### config.mk
export PLATFORM = ihp-sg13g2
export DESIGN_NAME = uart_tx_fifo
export DESIGN_NICKNAME = d
export VERILOG_FILES = /design/src/rtl/uart_tx_fifo.sv
export SDC_FILE = /design/constraint.sdc
export NUM_CORES = 1
export LEC_CHECK = 0
export ABC_AREA = 1
export BUFFER_PORTS_ARGS = -buffer_cell sg13g2_buf_2
export CAP_MARGIN = 20
export CORE_UTILIZATION = 55
export CTS_CLUSTER_SIZE = 8
export DETAILED_ROUTE_END_ITERATION = 12
export PLACE_DENSITY = 0.75
export RECOVER_POWER = 25
export SLEW_MARGIN = 20
export SYNTH_ARGS = -nofsm -noshare
export SYNTH_HDL_FRONTEND = slang
export SYNTH_SLANG_ARGS = --single-unit
export TNS_END_PERCENT = 30
### constraint.sdc
create_clock -name clk_i -period 3.55 [get_ports clk_i]
set_input_delay 0.5325 -clock clk_i [delete_from_list [all_inputs] [get_ports clk_i]]
set_output_delay 0.5325 -clock clk_i [all_outputs]
set_load 0.1 [all_outputs]
### src/rtl/uart_tx_fifo.sv
// Byte FIFO between host logic and a UART transmitter.
// First-word-fall-through head register; every output is registered.
module uart_tx_fifo #(
    parameter int DATA_W   = 8,
    parameter int DEPTH    = 16,
    parameter int AFULL_TH = DEPTH - 2
) (
    input  logic                    clk_i,
    input  logic                    rst_ni,
    input  logic [DATA_W-1:0]       s_axis_tdata_i,
    input  logic                    s_axis_tvalid_i,
    output logic                    s_axis_tready_o,
    output logic [DATA_W-1:0]       m_axis_tdata_o,
    output logic                    m_axis_tvalid_o,
    input  logic                    m_axis_tready_i,
    output logic [$clog2(DEPTH):0]  level_o,
    output logic                    almost_full_o,
    output logic                    overflow_o
);

    localparam int AW = $clog2(DEPTH);
    localparam int LW = AW + 1;

    logic [DATA_W-1:0] r_mem [DEPTH];
    logic [AW-1:0]     r_wr_ptr;
    logic [AW-1:0]     r_rd_ptr;
    logic [LW-1:0]     r_level;
    logic              r_tready;
    logic              r_tvalid;
    logic [DATA_W-1:0] r_tdata;
    logic              r_afull;
    logic              r_ovf;

    logic              w_push;
    logic              w_pop;
    logic              w_bypass;
    logic [AW-1:0]     w_wr_ptr_nxt;
    logic [AW-1:0]     w_rd_ptr_nxt;
    logic [LW-1:0]     w_level_nxt;
    logic [DATA_W-1:0] w_tdata_nxt;

    always_comb begin
        w_push       = s_axis_tvalid_i && r_tready;
        w_pop        = r_tvalid && m_axis_tready_i;
        w_wr_ptr_nxt = r_wr_ptr + AW'(w_push);
        w_rd_ptr_nxt = r_rd_ptr + AW'(w_pop);
        w_level_nxt  = r_level + LW'(w_push) - LW'(w_pop);
        // Next head is the byte being written this very edge
        w_bypass     = w_push && (r_wr_ptr == w_rd_ptr_nxt);
        w_tdata_nxt  = '0;
        if (w_level_nxt != '0) begin
            if (w_bypass) begin
                w_tdata_nxt = s_axis_tdata_i;
            end else begin
                w_tdata_nxt = r_mem[w_rd_ptr_nxt];
            end
        end
    end

    always_ff @(posedge clk_i) begin
        if (w_push) begin
            r_mem[r_wr_ptr] <= s_axis_tdata_i;
        end
    end

    always_ff @(posedge clk_i or negedge rst_ni) begin
        if (!rst_ni) begin
            r_wr_ptr <= '0;
            r_rd_ptr <= '0;
            r_level  <= '0;
            r_tready <= 1'b0;
            r_tvalid <= 1'b0;
            r_tdata  <= '0;
            r_afull  <= 1'b0;
            r_ovf    <= 1'b0;
        end else begin
            r_wr_ptr <= w_wr_ptr_nxt;
            r_rd_ptr <= w_rd_ptr_nxt;
            r_level  <= w_level_nxt;
            r_tready <= (w_level_nxt != LW'(DEPTH));
            r_tvalid <= (w_level_nxt != '0);
            r_tdata  <= w_tdata_nxt;
            r_afull  <= (w_level_nxt >= LW'(AFULL_TH));
            if (s_axis_tvalid_i && !r_tready) begin
                r_ovf <= 1'b1;
            end
        end
    end

    assign s_axis_tready_o = r_tready;
    assign m_axis_tvalid_o = r_tvalid;
    assign m_axis_tdata_o  = r_tdata;
    assign level_o         = r_level;
    assign almost_full_o   = r_afull;
    assign overflow_o      = r_ovf;

endmodule
# == Word level (Yosys, flattened, before mapping) ==
# Memories as Yosys holds them, arrays and structs flattened.
# Cells that the tools add are included.
# word_totals
latch_bits,0
n_memories,1
out_inout_bits,17
reg_bits,25
in_bits,12
ramBits,128
rom_bits,0
word_cells,26
# mem_list
memory,words,word_bits,rd,rd_ports_with_merged_regs,write_ports,line,rtl
r_mem,16,8,1,0,1,24,logic [DATA_W-1:0] r_mem [DEPTH];
# op_classes
multipliers,0
n_shift,0
eq_ne,2
muxes,4
n_bitwise,0
n_reduce_logical,6
add_sub_neg,4
n_lt_le_gt_ge,1
div,0
# op_table
cell,n
$mux W8,2
$add A4 B1 Y4,2
$add A5 B1 Y5,1
$ge A5 B4 Y1 const B,1
$ne A5 B5 Y1 const B,1
$reduce_bool A5 Y1,1
$sub A5 B1 Y5,1
$eq A4 B4 Y1,1
$logic_and A1 B1 Y1,4
$mux W1,2
$logic_not A1 Y1,1

# == Longest topological paths before layout ==
# Gate-level depths: netlist (run 1).
# logic_depth
word_depth,6
mapped_depth,14
mapped_depth_nobuf,12

# == Least setup slack after synthesis (run 1) ==
# No wires, ideal clock.
# synth_timing
path_kind,register to register
from,register r_tready (netlist: s_axis_tready_o)
to,register r_tdata[0] (netlist: m_axis_tdata_o[0])
period_less_slack_ns,1.651
setup_ns,0.118
slack_ns,1.899
arrival_ns,1.533
required_time_ns,3.432
path_stages_with_launch,12
n_path_buf,1
cell_sequence,dfrbpq_1 nand2_2 buf_8 xnor2_1 nor2b_2 inv_1 nand2_1 nand3_1 nor2b_2 nor3_2 nor2_1 nor2b_1
# synth_via
elab_chain_len,5
word_cells_on_any_way,7
classes_between,2 x add/sub; 2 x mux; 3 x reduce/logical
# synth_rtl
item,line,rtl
from (decl),28,logic r_tready;
from (signal assigned),80,r_tready <= (w_level_nxt != LW'(DEPTH));
$logic_and A1 B1 Y1,43,w_push = s_axis_tvalid_i && r_tready;
$add A5 B1 Y5,47,w_level_nxt = r_level + LW'(w_push) - LW'(w_pop);
$sub A5 B1 Y5,47,
via w_level_nxt[4],39,logic [LW-1:0] w_level_nxt;
$reduce_bool A5 Y1,51,if (w_level_nxt != '0) begin
$mux W8,51,
via w_tdata_nxt[0],40,logic [DATA_W-1:0] w_tdata_nxt;
to (signal assigned),82,r_tdata <= w_tdata_nxt;
to (decl),30,logic [DATA_W-1:0] r_tdata;
# The timed path passes the listed nets, and every way through them passes these cells.
# A chain may end at the register's enable or synchronous reset.

# == Final worst setup path (run 1) ==
# layout_timing
from,input port m_axis_tready_i
to,register r_tdata[4] (netlist: m_axis_tdata_o[4])
# layout_via
elab_chain_len,6
word_cells_on_any_way,9
classes_between,2 x add/sub; 1 x eq/ne; 2 x mux; 3 x reduce/logical; 1 x memory
# layout_rtl
item,line,rtl
from (decl),15,"input logic m_axis_tready_i,"
$logic_and A1 B1 Y1 *,44,w_pop = r_tvalid && m_axis_tready_i;
branches (longest 4 deep; another with $mem_v2 Z16 W8),-,
$mux W8 *,51,
via w_tdata_nxt[4],40,
# Mark *: on every way through the listed nets, which the timed path passes.

==> results of run 1 <==
[worst max path at each step]
| stage | start | end | slack (ns) | cells past startpoint |
|---|---|---|---|---|
| floorplan | s_axis_tready_o$_DFF_PN0_ | m_axis_tdata_o[0]$_DFF_PN0_ | 1.90 | 11 |
| global placement | m_axis_tready_i | m_axis_tdata_o[4]$_DFF_PN0_ | 1.28 | 11 |
| detailed placement | m_axis_tready_i | m_axis_tdata_o[4]$_DFF_PN0_ | 1.27 | 11 |
| CTS | m_axis_tready_i | m_axis_tdata_o[4]$_DFF_PN0_ | 1.64 | 11 |
| global route | m_axis_tvalid_o$_DFF_PN0_ | m_axis_tdata_o[4]$_DFF_PN0_ | 1.36 | 13 |
| finish | m_axis_tready_i | m_axis_tdata_o[4]$_DFF_PN0_ | 1.50 | 14 |
[placed cells by master (no fill, tap or decap), drive strengths merged, types with 5 or more instances in the layout]
cell type / n
nor3: 5
nand3: 126
o21ai: 129
dfrbpq: 153
nor2: 23
tiehi: 128
inv: 42
nor2b: 19
a21oi: 5
nand2b: 75
buf: 175
xnor2: 11
nand3b: 49
nand2: 173
[metal layers]
metal	part of all wire	up-vias	wire [um]
Metal1	-	3371	-
Metal2	0.53	2894	14000
Metal3	0.44	135	11600
Metal4	0.031	4	813
Metal5	0.00034	-	9
[power groups by stage]
stage          Combinational (mW)  Clock (mW)  Sequential [mW]
2_1_floorplan                1.90           0             3.94
3_3_place_gp                 2.77           0             3.72
3_5_place_dp                 2.83           0             3.73
4_1_cts                      2.85        1.94             3.72
5_1_grt                      3.17        2.03             3.77
6_report                     2.85        1.93             3.72
[worst max-delay path, cell delays in order]
cell and delay (ns):
sg13g2_buf_2 0.05, sg13g2_nand2_1 0.13, sg13g2_nor2b_1 0.15, sg13g2_nand3_1 0.12, sg13g2_nand2_1 0.17, sg13g2_buf_1 0.18
sg13g2_buf_1 0.21, sg13g2_buf_1 0.21, sg13g2_nand2b_1 0.09, sg13g2_nand3_1 0.05, sg13g2_nand3_1 0.15, sg13g2_nand3_1 0.11
sg13g2_nor2b_1 0.12, sg13g2_nor2b_1 0.04
[registers in the layout, summed over array words and instances (netlist names)]
| register | count |
|---|---|
| almost_full_o | 1 |
| level_o | 5 |
| m_axis_tdata_o | 8 |
| m_axis_tvalid_o | 1 |
| overflow_o | 1 |
| r_mem | 128 |
| r_rd_ptr | 4 |
| r_wr_ptr | 4 |
| s_axis_tready_o | 1 |
[final cells by class]
cell class,count,area (um^2),share of cell area
clock buffer,49,1500,0.0902
clock inverter,7,38.1,0.00228
inverter,35,194,0.0116
multi-input combinational,620,5560,0.333
sequential,153,7500,0.449
tie,128,929,0.0557
timing repair buffer,126,963,0.0577
[logic make-up after synthesis]
| family | count (synthesis) |
|---|---|
| other | 1 |
| flip-flops | 153 |
| XOR/XNOR | 14 |
| AO/OA/AOI/OAI | 135 |
| AND/OR/NAND/NOR | 471 |
| buffers and inverters | 94 |
==> impl_metrics.env, run 1 <==
export IMPL_busiest_layer="Metal2"
export IMPL_yosys_most_used_dff="sg13g2_dfrbpq_1"
export IMPL_floorplan_core_area_um2=24500
export IMPL_violations="fanout limit"
export IMPL_cts_max_path_buffers=3
export IMPL_rr_endpoint="m_axis_tdata_o[4]$_DFF_PN0_"
export IMPL_cts_repair_resize_count=0
export IMPL_grt_setup_unrepaired="false"
export IMPL_power_ir_vdd_worst_mv=15.2
export IMPL_drtAntennaViolNets=0
export IMPL_power_sequential_fraction=0.437
export IMPL_ys_seq_area_frac=0.543
export IMPL_hold_end="overflow_o$_DFFE_PN0P_"
export IMPL_cts_buffers_inserted=49
export IMPL_fillers=1231
export IMPL_timing_max_slew_rel_slack=0.824
export IMPL_postLayoutCoreUtil=0.682
export IMPL_globalplace_congestion=0.514
export IMPL_clock_power_share=0.227
export IMPL_grt_total_usage=0.0977
export IMPL_critPathRequiredTime_ns=3.80
export IMPL_yosysWarnings=1
export IMPL_synth_seq_cells=153
export IMPL_finish_instance_area_um2=16700
export IMPL_latest_clock_arrival_within_the_worst_skew_pair_ns=0.37
export IMPL_route_final_wire_length_um=26400
export IMPL_cellPowerDensity_nw_per_um2=510
export IMPL_drive_above_1_share=0.0760
export IMPL_synth_area_mux_share=0
export IMPL_grt_use_metal3=0.153
export IMPL_gr_total_overflow=0
export IMPL_post_dp_hpwl_um=19700
export IMPL_via_count=6404
export IMPL_clock_tree_root_cell="sg13g2_buf_8"
export IMPL_antenna_found_initial=0
export IMPL_top_level_ports=29
export IMPL_grt_first_pass_wirelength_um=41700
export IMPL_synthTopCellsByArea="sg13g2_dfrbpq_1, sg13g2_nand2_1, sg13g2_o21ai_1"
export IMPL_yosys_area_share_simple=0.301
export IMPL_post_layout_total_power_mw=8.50
export IMPL_leakage_nw=583
export IMPL_initialDrtViolationCount=366
export IMPL_pin_count_of_the_biggest_net_entering_global_routing=17
export IMPL_viasPerCell=5.73
export IMPL_remaining_drc_errors=0
export IMPL_core_rowCount=41
export IMPL_synth_xor_area_frac=0.0147
export IMPL_r2r_worst_path_cells=13
export IMPL_layout_nets=1125
export IMPL_io_buffers=28
export IMPL_critPathKind="in -> reg"
export IMPL_swShare=0.312
export IMPL_synth_lib_cells_used_distinct=25
export IMPL_power_report_internal_total_mw=5.85
export IMPL_postCtsSetupRepairBufs=0
export IMPL_crit_path_max_fanout=8
export IMPL_groute_layer_metal4_usage=0.00250
export IMPL_synth_comb_area_leader="simple AND/OR/NAND/NOR gates"
export IMPL_cts_htree_levels=5
export IMPL_timing_setup_tns_ns=0
export IMPL_netlist_instances=868
export IMPL_maxCapViolCount=0
export IMPL_clock_skew_final_ns=0.0113
export IMPL_synth_cell_area_um2=13800
export IMPL_finalNonFillerCells=1118
export IMPL_clock_sinks=153
export IMPL_slew_viol_final=0
export IMPL_regToRegStartpoint="m_axis_tvalid_o$_DFF_PN0_"
export IMPL_timing_fmax_ghz=0.489
export IMPL_postPlaceCellArea_um2=15200
export IMPL_place_ws_ns=1.27
export IMPL_ys_top_cells_by_count="sg13g2_nand2_1, sg13g2_dfrbpq_1, sg13g2_o21ai_1"
export IMPL_worst_setup_end_kind="flip-flop"
export IMPL_layout_min_cycle_time_ns=2.05
export IMPL_fanout_violations=1
export IMPL_synth_top_area_share=0.543
export IMPL_yosys_area_top_type="sg13g2_dfrbpq_1"
export IMPL_first_global_vias=6405
export IMPL_yosys_cell_count_top_type="sg13g2_nand2_1"
export IMPL_die_y_um=193
export IMPL_p_sw_mw=2.65
export IMPL_first_pass_iters=5
export IMPL_floorplan_die_area_um2=37400
export IMPL_hold_path_startpoint="overflow_o$_DFFE_PN0P_"
export IMPL_critPathArrivalTime_ns=2.30
export IMPL_final_setup_worst_slack_ns=1.50
export IMPL_taps=0
export IMPL_worst_slew_pin_slew_ns=0.441
export IMPL_syn_area_per_cell_um2=15.9
export IMPL_metal2_usage=0.245
export IMPL_die_w_um=193
export IMPL_timing_final_setup_violations=0
export IMPL_fin_crit_sh=0.576
export IMPL_post_place_cells=1062
export IMPL_worst_setup_path_start_kind="input port"
export IMPL_starting_utilization_of_the_core_area=0.564
export IMPL_area_growth_syn_to_layout_pct=21.0
export IMPL_hold_fix_buffers_cts=0
export IMPL_comb_power_share=0.336
export IMPL_synth_compound_area_frac=0.0895
export IMPL_tritoncts="done"
export IMPL_holdWs_ns=0.283
export IMPL_insertedDiodeCount=0
export IMPL_worst_setup_hold_path_clk_slew_ns=0.03
export IMPL_status="finished, violations left"
export IMPL_hold_depth=1
export IMPL_hold_path_class="reg -> reg"
export IMPL_finalHoldViolations=0
export IMPL_route_detailed_wl_per_inst_um=23.6
export IMPL_register_to_register_setup_slack_ns=1.54
(Power assumes the default switching activity.)
==> inputs of run 2 (changes only) <==
==> constraint.sdc (replaced) <==
create_clock -name clk_i -period 1.9 [get_ports clk_i]
set_input_delay 0.285 -clock clk_i [delete_from_list [all_inputs] [get_ports clk_i]]
set_output_delay 0.285 -clock clk_i [all_outputs]
set_load 0.1 [all_outputs]
==> run 2 against run 1 <==
Against the previous run:
- cell count increased by 1.3%
- sequential power increased by 87%
- via count increased by 0.66%
- clock power increased by 86%
- global-route usage increased by 0.15 points
- clock skew decreased by 0.0034 ns
- final area increased by 0.87%
- highest routed layer unchanged
- largest power group unchanged
- flip-flop and latch count unchanged
- core utilization increased by 0.59 points
- the run still ends with fanout limit unresolved
==> impl_metrics.env, run 2 (same netlist as run 1, synthesis figures left out) <==
export IMPL_worst_setup_path_start_kind="flip-flop"
export IMPL_post_dp_hpwl_um=20000
export IMPL_route_final_wire_length_um=26600
export IMPL_hold_depth=2
export IMPL_leakage_nw=579
export IMPL_finalHoldViolations=0
export IMPL_critPathKind="reg -> reg"
export IMPL_critical_path_n_buffers_inverters=2
export IMPL_cts_buffers_inserted=49
export IMPL_multi_input_area_um2=5560
export IMPL_timing_fmax_ghz=0.589
export IMPL_gr_total_overflow=0
export IMPL_remaining_drc_errors=0
export IMPL_r2r_worst_path_cells=6
export IMPL_tritoncts="done"
export IMPL_worst_setup_end_kind="flip-flop"
export IMPL_worst_setup_hold_path_clk_slew_ns=0.02
export IMPL_via_count=6446
export IMPL_layout_min_cycle_time_ns=1.70
export IMPL_hold_path_startpoint="s_axis_tvalid_i"
export IMPL_layout_nets=1140
export IMPL_hold_fix_buffers_cts=0
export IMPL_status="finished, violations left"
export IMPL_holdWs_ns=0.119
export IMPL_grt_first_pass_wirelength_um=42300
export IMPL_starting_utilization_of_the_core_area=0.564
export IMPL_die_w_um=193
export IMPL_drive_above_1_share=0.0759
export IMPL_mostFrequentLayoutCells="sg13g2_nand2_1, sg13g2_dfrbpq_1, sg13g2_o21ai_1"
export IMPL_die_y_um=193
export IMPL_drtAntennaViolNets=0
export IMPL_viasPerCell=5.69
export IMPL_clock_tree_root_cell="sg13g2_buf_8"
export IMPL_taps=0
export IMPL_fillers=1206
export IMPL_first_global_vias=6616
export IMPL_worst_slew_pin_slew_ns=0.536
export IMPL_slew_viol_final=0
export IMPL_timing_setup_tns_ns=0
export IMPL_violations="fanout limit"
export IMPL_critPathRequiredTime_ns=2.13
export IMPL_route_detailed_wl_per_inst_um=23.5
export IMPL_globalplace_congestion=0.469
export IMPL_fin_crit_sh=0.893
export IMPL_grt_setup_unrepaired="false"
export IMPL_insertedDiodeCount=0
export IMPL_floorplan_core_area_um2=24500
export IMPL_top_level_ports=29
export IMPL_crit_path_max_fanout=8
export IMPL_layout_cells_most_common="sg13g2_nand2_1"
export IMPL_startpoint="s_axis_tready_o$_DFF_PN0_"
export IMPL_antenna_found_initial=0
export IMPL_postPlaceCellArea_um2=15300
export IMPL_crit_slowest_cell="sg13g2_nor3_1"
export IMPL_cts_htree_levels=5
export IMPL_register_to_register_setup_slack_ns=0.20
export IMPL_io_buffers=28
export IMPL_pin_count_of_the_biggest_net_entering_global_routing=17
export IMPL_final_seq_area_um2=7500
export IMPL_critPathArrivalTime_ns=1.93
export IMPL_floorplan_die_area_um2=37400
export IMPL_first_pass_iters=4
export IMPL_timing_final_setup_violations=0
export IMPL_initialDrtViolationCount=321
export IMPL_cts_repair_resize_count=0
export IMPL_power_ir_vdd_worst_mv=102
export IMPL_fanout_violations=1
export IMPL_hold_end="overflow_o$_DFFE_PN0P_"
export IMPL_critical_path_top_delay_family="simple AND/OR/NAND/NOR gates"
export IMPL_grt_total_usage=0.0992
export IMPL_maxCapViolCount=0
export IMPL_hold_path_class="in -> reg"
export IMPL_postCtsSetupRepairBufs=0
export IMPL_rr_endpoint="r_mem[3][4]$_DFFE_PP_"
export IMPL_largest_register="r_mem"
export IMPL_cellPowerDensity_nw_per_um2=947
export IMPL_clock_skew_final_ns=0.00790
export IMPL_timing_max_slew_rel_slack=0.786
export IMPL_clock_sinks=153
export IMPL_series_of_cell_instances_along_the_critical_path="nand2_1 > buf_1 > nor3_1 > nand2_1 > buf_1 > o21ai_1"
export IMPL_area_growth_syn_to_layout_pct=22.0
export IMPL_finish_instance_area_um2=16800
export IMPL_latest_clock_arrival_within_the_worst_skew_pair_ns=0.37
export IMPL_largest_reg_flops=128
export IMPL_core_rowCount=41
export IMPL_cts_max_path_buffers=3
export IMPL_slowest_delay_ns=0.44
export IMPL_regToRegStartpoint="s_axis_tready_o$_DFF_PN0_"
-- run 2: stage by stage --
stage	util	std cells	total power [mW]	setup WS [ns]
after floorplan	-	995	10.9	0.249
after global placement	0.627	1077	12.3	0.147
after detailed placement	0.627	1077	12.4	0.111
after CTS	0.690	1133	16.0	0.258
after global routing	0.688	1133	16.8	0.0568
final	0.688	1133	15.9	0.203
-- run 2: routing by layer --
layer / GRT usage / wire [um]
Metal2: 0.239 / 13600
Metal3: 0.162 / 12000
Metal4: 0.00357 / 1010
Metal5: 0 / 9
-- run 2: how the worst max path moves through the flow --
stage,endpoint,cells past startpoint
floorplan,m_axis_tdata_o[0]$_DFF_PN0_,11
global placement,m_axis_tdata_o[4]$_DFF_PN0_,14
detailed placement,m_axis_tdata_o[4]$_DFF_PN0_,14
CTS,m_axis_tdata_o[4]$_DFF_PN0_,13
global route,m_axis_tdata_o[4]$_DFF_PN0_,13
finish,r_mem[3][4]$_DFFE_PP_,6
-- run 2: layout make-up --
class,count,area share
clock buffer,49,0.0894
sequential,153,0.445
timing repair buffer,141,0.0659
multi-input combinational,620,0.330
tie,128,0.0552
inverter,35,0.0115
clock inverter,7,0.00226
-- run 2: power by group --
| group | switching [mW] | internal (mW) | total, mW |
|---|---|---|---|
| clock | 1.09 | 2.50 | 3.59 |
| sequential | 0.513 | 6.44 | 6.95 |
| combinational | 3.33 | 2.07 | 5.40 |
| total | 4.93 | 11.0 | 15.9 |
==> inputs of run 3 (changes only) <==
==> constraint.sdc (replaced) <==
create_clock -name clk_i -period 1.9 [get_ports clk_i]
set_input_delay 0 -clock clk_i [delete_from_list [all_inputs] [get_ports clk_i]]
set_output_delay 0 -clock clk_i [all_outputs]
set_load 0.1 [all_outputs]
==> run 3 against run 2 <==
Against the previous run:
- the flow still finishes with violations (fanout limit)
- total power fell by 0.31%
- wire length shrank 0.73%
- maximum frequency is 2.0% lower
- highest routed layer unchanged
==> impl_metrics.env, run 3 (same netlist as run 1, synthesis figures left out) <==
export IMPL_first_global_vias=6578
export IMPL_postLayoutCoreUtil=0.690
export IMPL_clock_sinks=153
export IMPL_grt_first_pass_wirelength_um=41800
export IMPL_drtAntennaViolNets=0
export IMPL_mostFrequentLayoutCells="sg13g2_nand2_1, sg13g2_dfrbpq_1, sg13g2_o21ai_1"
export IMPL_first_pass_iters=4
export IMPL_critical_path_n_buffers_inverters=2
export IMPL_wl_metal4_um=747
export IMPL_globalplace_congestion=0.481
export IMPL_worst_setup_path_start_kind="flip-flop"
export IMPL_timing_setup_tns_ns=0
export IMPL_initialDrtViolationCount=368
export IMPL_timing_final_setup_violations=0
export IMPL_postCtsSetupRepairBufs=0
export IMPL_die_w_um=193
export IMPL_finalHoldViolations=0
export IMPL_via_count=6347
export IMPL_insertedDiodeCount=0
export IMPL_io_buffers=28
export IMPL_critPathArrivalTime_ns=1.99
export IMPL_fanout_violations=1
export IMPL_cts_max_path_buffers=3
export IMPL_route_layer_metal2_wl_um=13300
export IMPL_slowest_delay_ns=0.20
export IMPL_taps=0
export IMPL_status="finished, violations left"
export IMPL_viasPerCell=5.61
export IMPL_cts_htree_levels=5
export IMPL_latest_clock_arrival_within_the_worst_skew_pair_ns=0.37
export IMPL_tritoncts="done"
export IMPL_starting_utilization_of_the_core_area=0.564
export IMPL_largest_register="r_mem"
export IMPL_cellPowerDensity_nw_per_um2=941
export IMPL_series_of_cell_instances_along_the_critical_path="nand2_2 > nor2b_2 > nand3_1 > nand2_1 > buf_1 > buf_1 > nand2b_1 > nand3_1 > nand3_1 > nand3_1 > nand2_1 > nor2b_1 > nor2b_1"
export IMPL_crit_slowest_cell="sg13g2_buf_1"
export IMPL_drive_above_1_share=0.0724
export IMPL_timing_fmax_ghz=0.577
export IMPL_worst_setup_end_kind="flip-flop"
export IMPL_layout_nets=1139
export IMPL_fin_crit_sh=0.912
export IMPL_holdWs_ns=0.0293
export IMPL_gr_total_overflow=0
export IMPL_antenna_found_initial=0
export IMPL_grt_total_usage=0.0977
export IMPL_post_layout_total_power_mw=15.9
export IMPL_violations="fanout limit"
export IMPL_maxCapViolCount=0
export IMPL_metal3_wirelength_um=12300
export IMPL_layout_min_cycle_time_ns=1.73
export IMPL_clock_skew_final_ns=0.00416
export IMPL_route_detailed_wl_per_inst_um=23.3
export IMPL_leakage_nw=581
export IMPL_slew_viol_final=0
export IMPL_die_y_um=193
export IMPL_remaining_drc_errors=0
export IMPL_worst_path_most_repeated_cell="sg13g2_nand3_1"
export IMPL_area_growth_syn_to_layout_pct=22.4
export IMPL_grt_setup_unrepaired="false"
export IMPL_critical_path_top_delay_family="simple AND/OR/NAND/NOR gates"
export IMPL_floorplan_die_area_um2=37400
export IMPL_critPathKind="reg -> reg"
export IMPL_timing_max_slew_rel_slack=0.825
export IMPL_hold_path_class="in -> reg"
export IMPL_critPathRequiredTime_ns=2.16
export IMPL_pin_count_of_the_biggest_net_entering_global_routing=17
export IMPL_worst_slew_pin_slew_ns=0.438
export IMPL_post_dp_hpwl_um=19700
export IMPL_cts_buffers_inserted=49
export IMPL_worst_setup_hold_path_clk_slew_ns=0.03
export IMPL_crit_path_max_fanout=7
export IMPL_power_ir_vdd_worst_mv=15.8
export IMPL_floorplan_core_area_um2=24500
export IMPL_top_level_ports=29
export IMPL_route_final_wire_length_um=26400
export IMPL_layout_cells_most_common="sg13g2_nand2_1"
export IMPL_clock_tree_root_cell="sg13g2_buf_8"
export IMPL_core_rowCount=41
export IMPL_largest_reg_flops=128
==> run 3: stage by stage <==
| stage | cell area, um^2 | cells | setup slack [ns] |
|---|---|---|---|
| global route | 16900 | 1132 | 0.00676 |
| detailed placement | 15200 | 1066 | 0.182 |
| global placement | 15200 | 1066 | 0.247 |
| floorplan | 14700 | 995 | 0.249 |
| finish | 16900 | 1132 | 0.168 |
| CTS | 16900 | 1132 | 0.172 |
==> run 3: layer usage <==
| layer | GRT usage | vias to the layer above | share of wire |
|---|---|---|---|
| Metal5 | 0 | - | 0.00076 |
| Metal1 | - | 3397 | - |
| Metal4 | 0.00297 | 6 | 0.028 |
| Metal3 | 0.168 | 129 | 0.47 |
| Metal2 | 0.225 | 2815 | 0.50 |
==> run 3: layout make-up <==
class	instances	area (um^2)
clock buffers	49	1500
clock inverters	7	38.1
fillers	1205	7590
inverters	35	194
multi-input cells	620	5580
flip-flops and latches	153	7500
tie cells	128	929
repair buffers	140	1150
==> run 3: tightest hold or removal path: cells and delay by family <==
family | cells | cell delay (ns)
buffers and inverters | 1 | 0.06
and+or+nand+nor | 1 | 0.06
xor gates and xnor gates | 2 | 0.23
==> run 3: final timing paths <==
check | from | end | slack (ns) | cells past startpoint
hold / removal | m_axis_tready_i | level_o[0]$_DFF_PN0_ | 0.03 | 4
setup / recovery | m_axis_tvalid_o$_DFF_PN0_ | m_axis_tdata_o[6]$_DFF_PN0_ | 0.17 | 13
min in group asynchronous | rst_ni | level_o[2]$_DFF_PN0_ | 0.30 | 2
setup reg to reg | m_axis_tvalid_o$_DFF_PN0_ | m_axis_tdata_o[6]$_DFF_PN0_ | 0.17 | 13
max in group asynchronous | rst_ni | r_rd_ptr[3]$_DFF_PN0_ | 1.07 | 4
hold reg to reg | overflow_o$_DFFE_PN0P_ | overflow_o$_DFFE_PN0P_ | 0.28 | 1
==> run 3: what timing repair did <==
item,4_1_cts,5_1_grt
hold buffers,10,0
endpoints found under the setup margin,0,3
endpoints found under the hold margin,32,0
resized for setup,0,1
==> run 3: power by group <==
group | internal [mW] | switching (mW)
Sequential | 6.44 | 0.503
Combinational | 2.01 | 3.33
Clock | 2.51 | 1.11
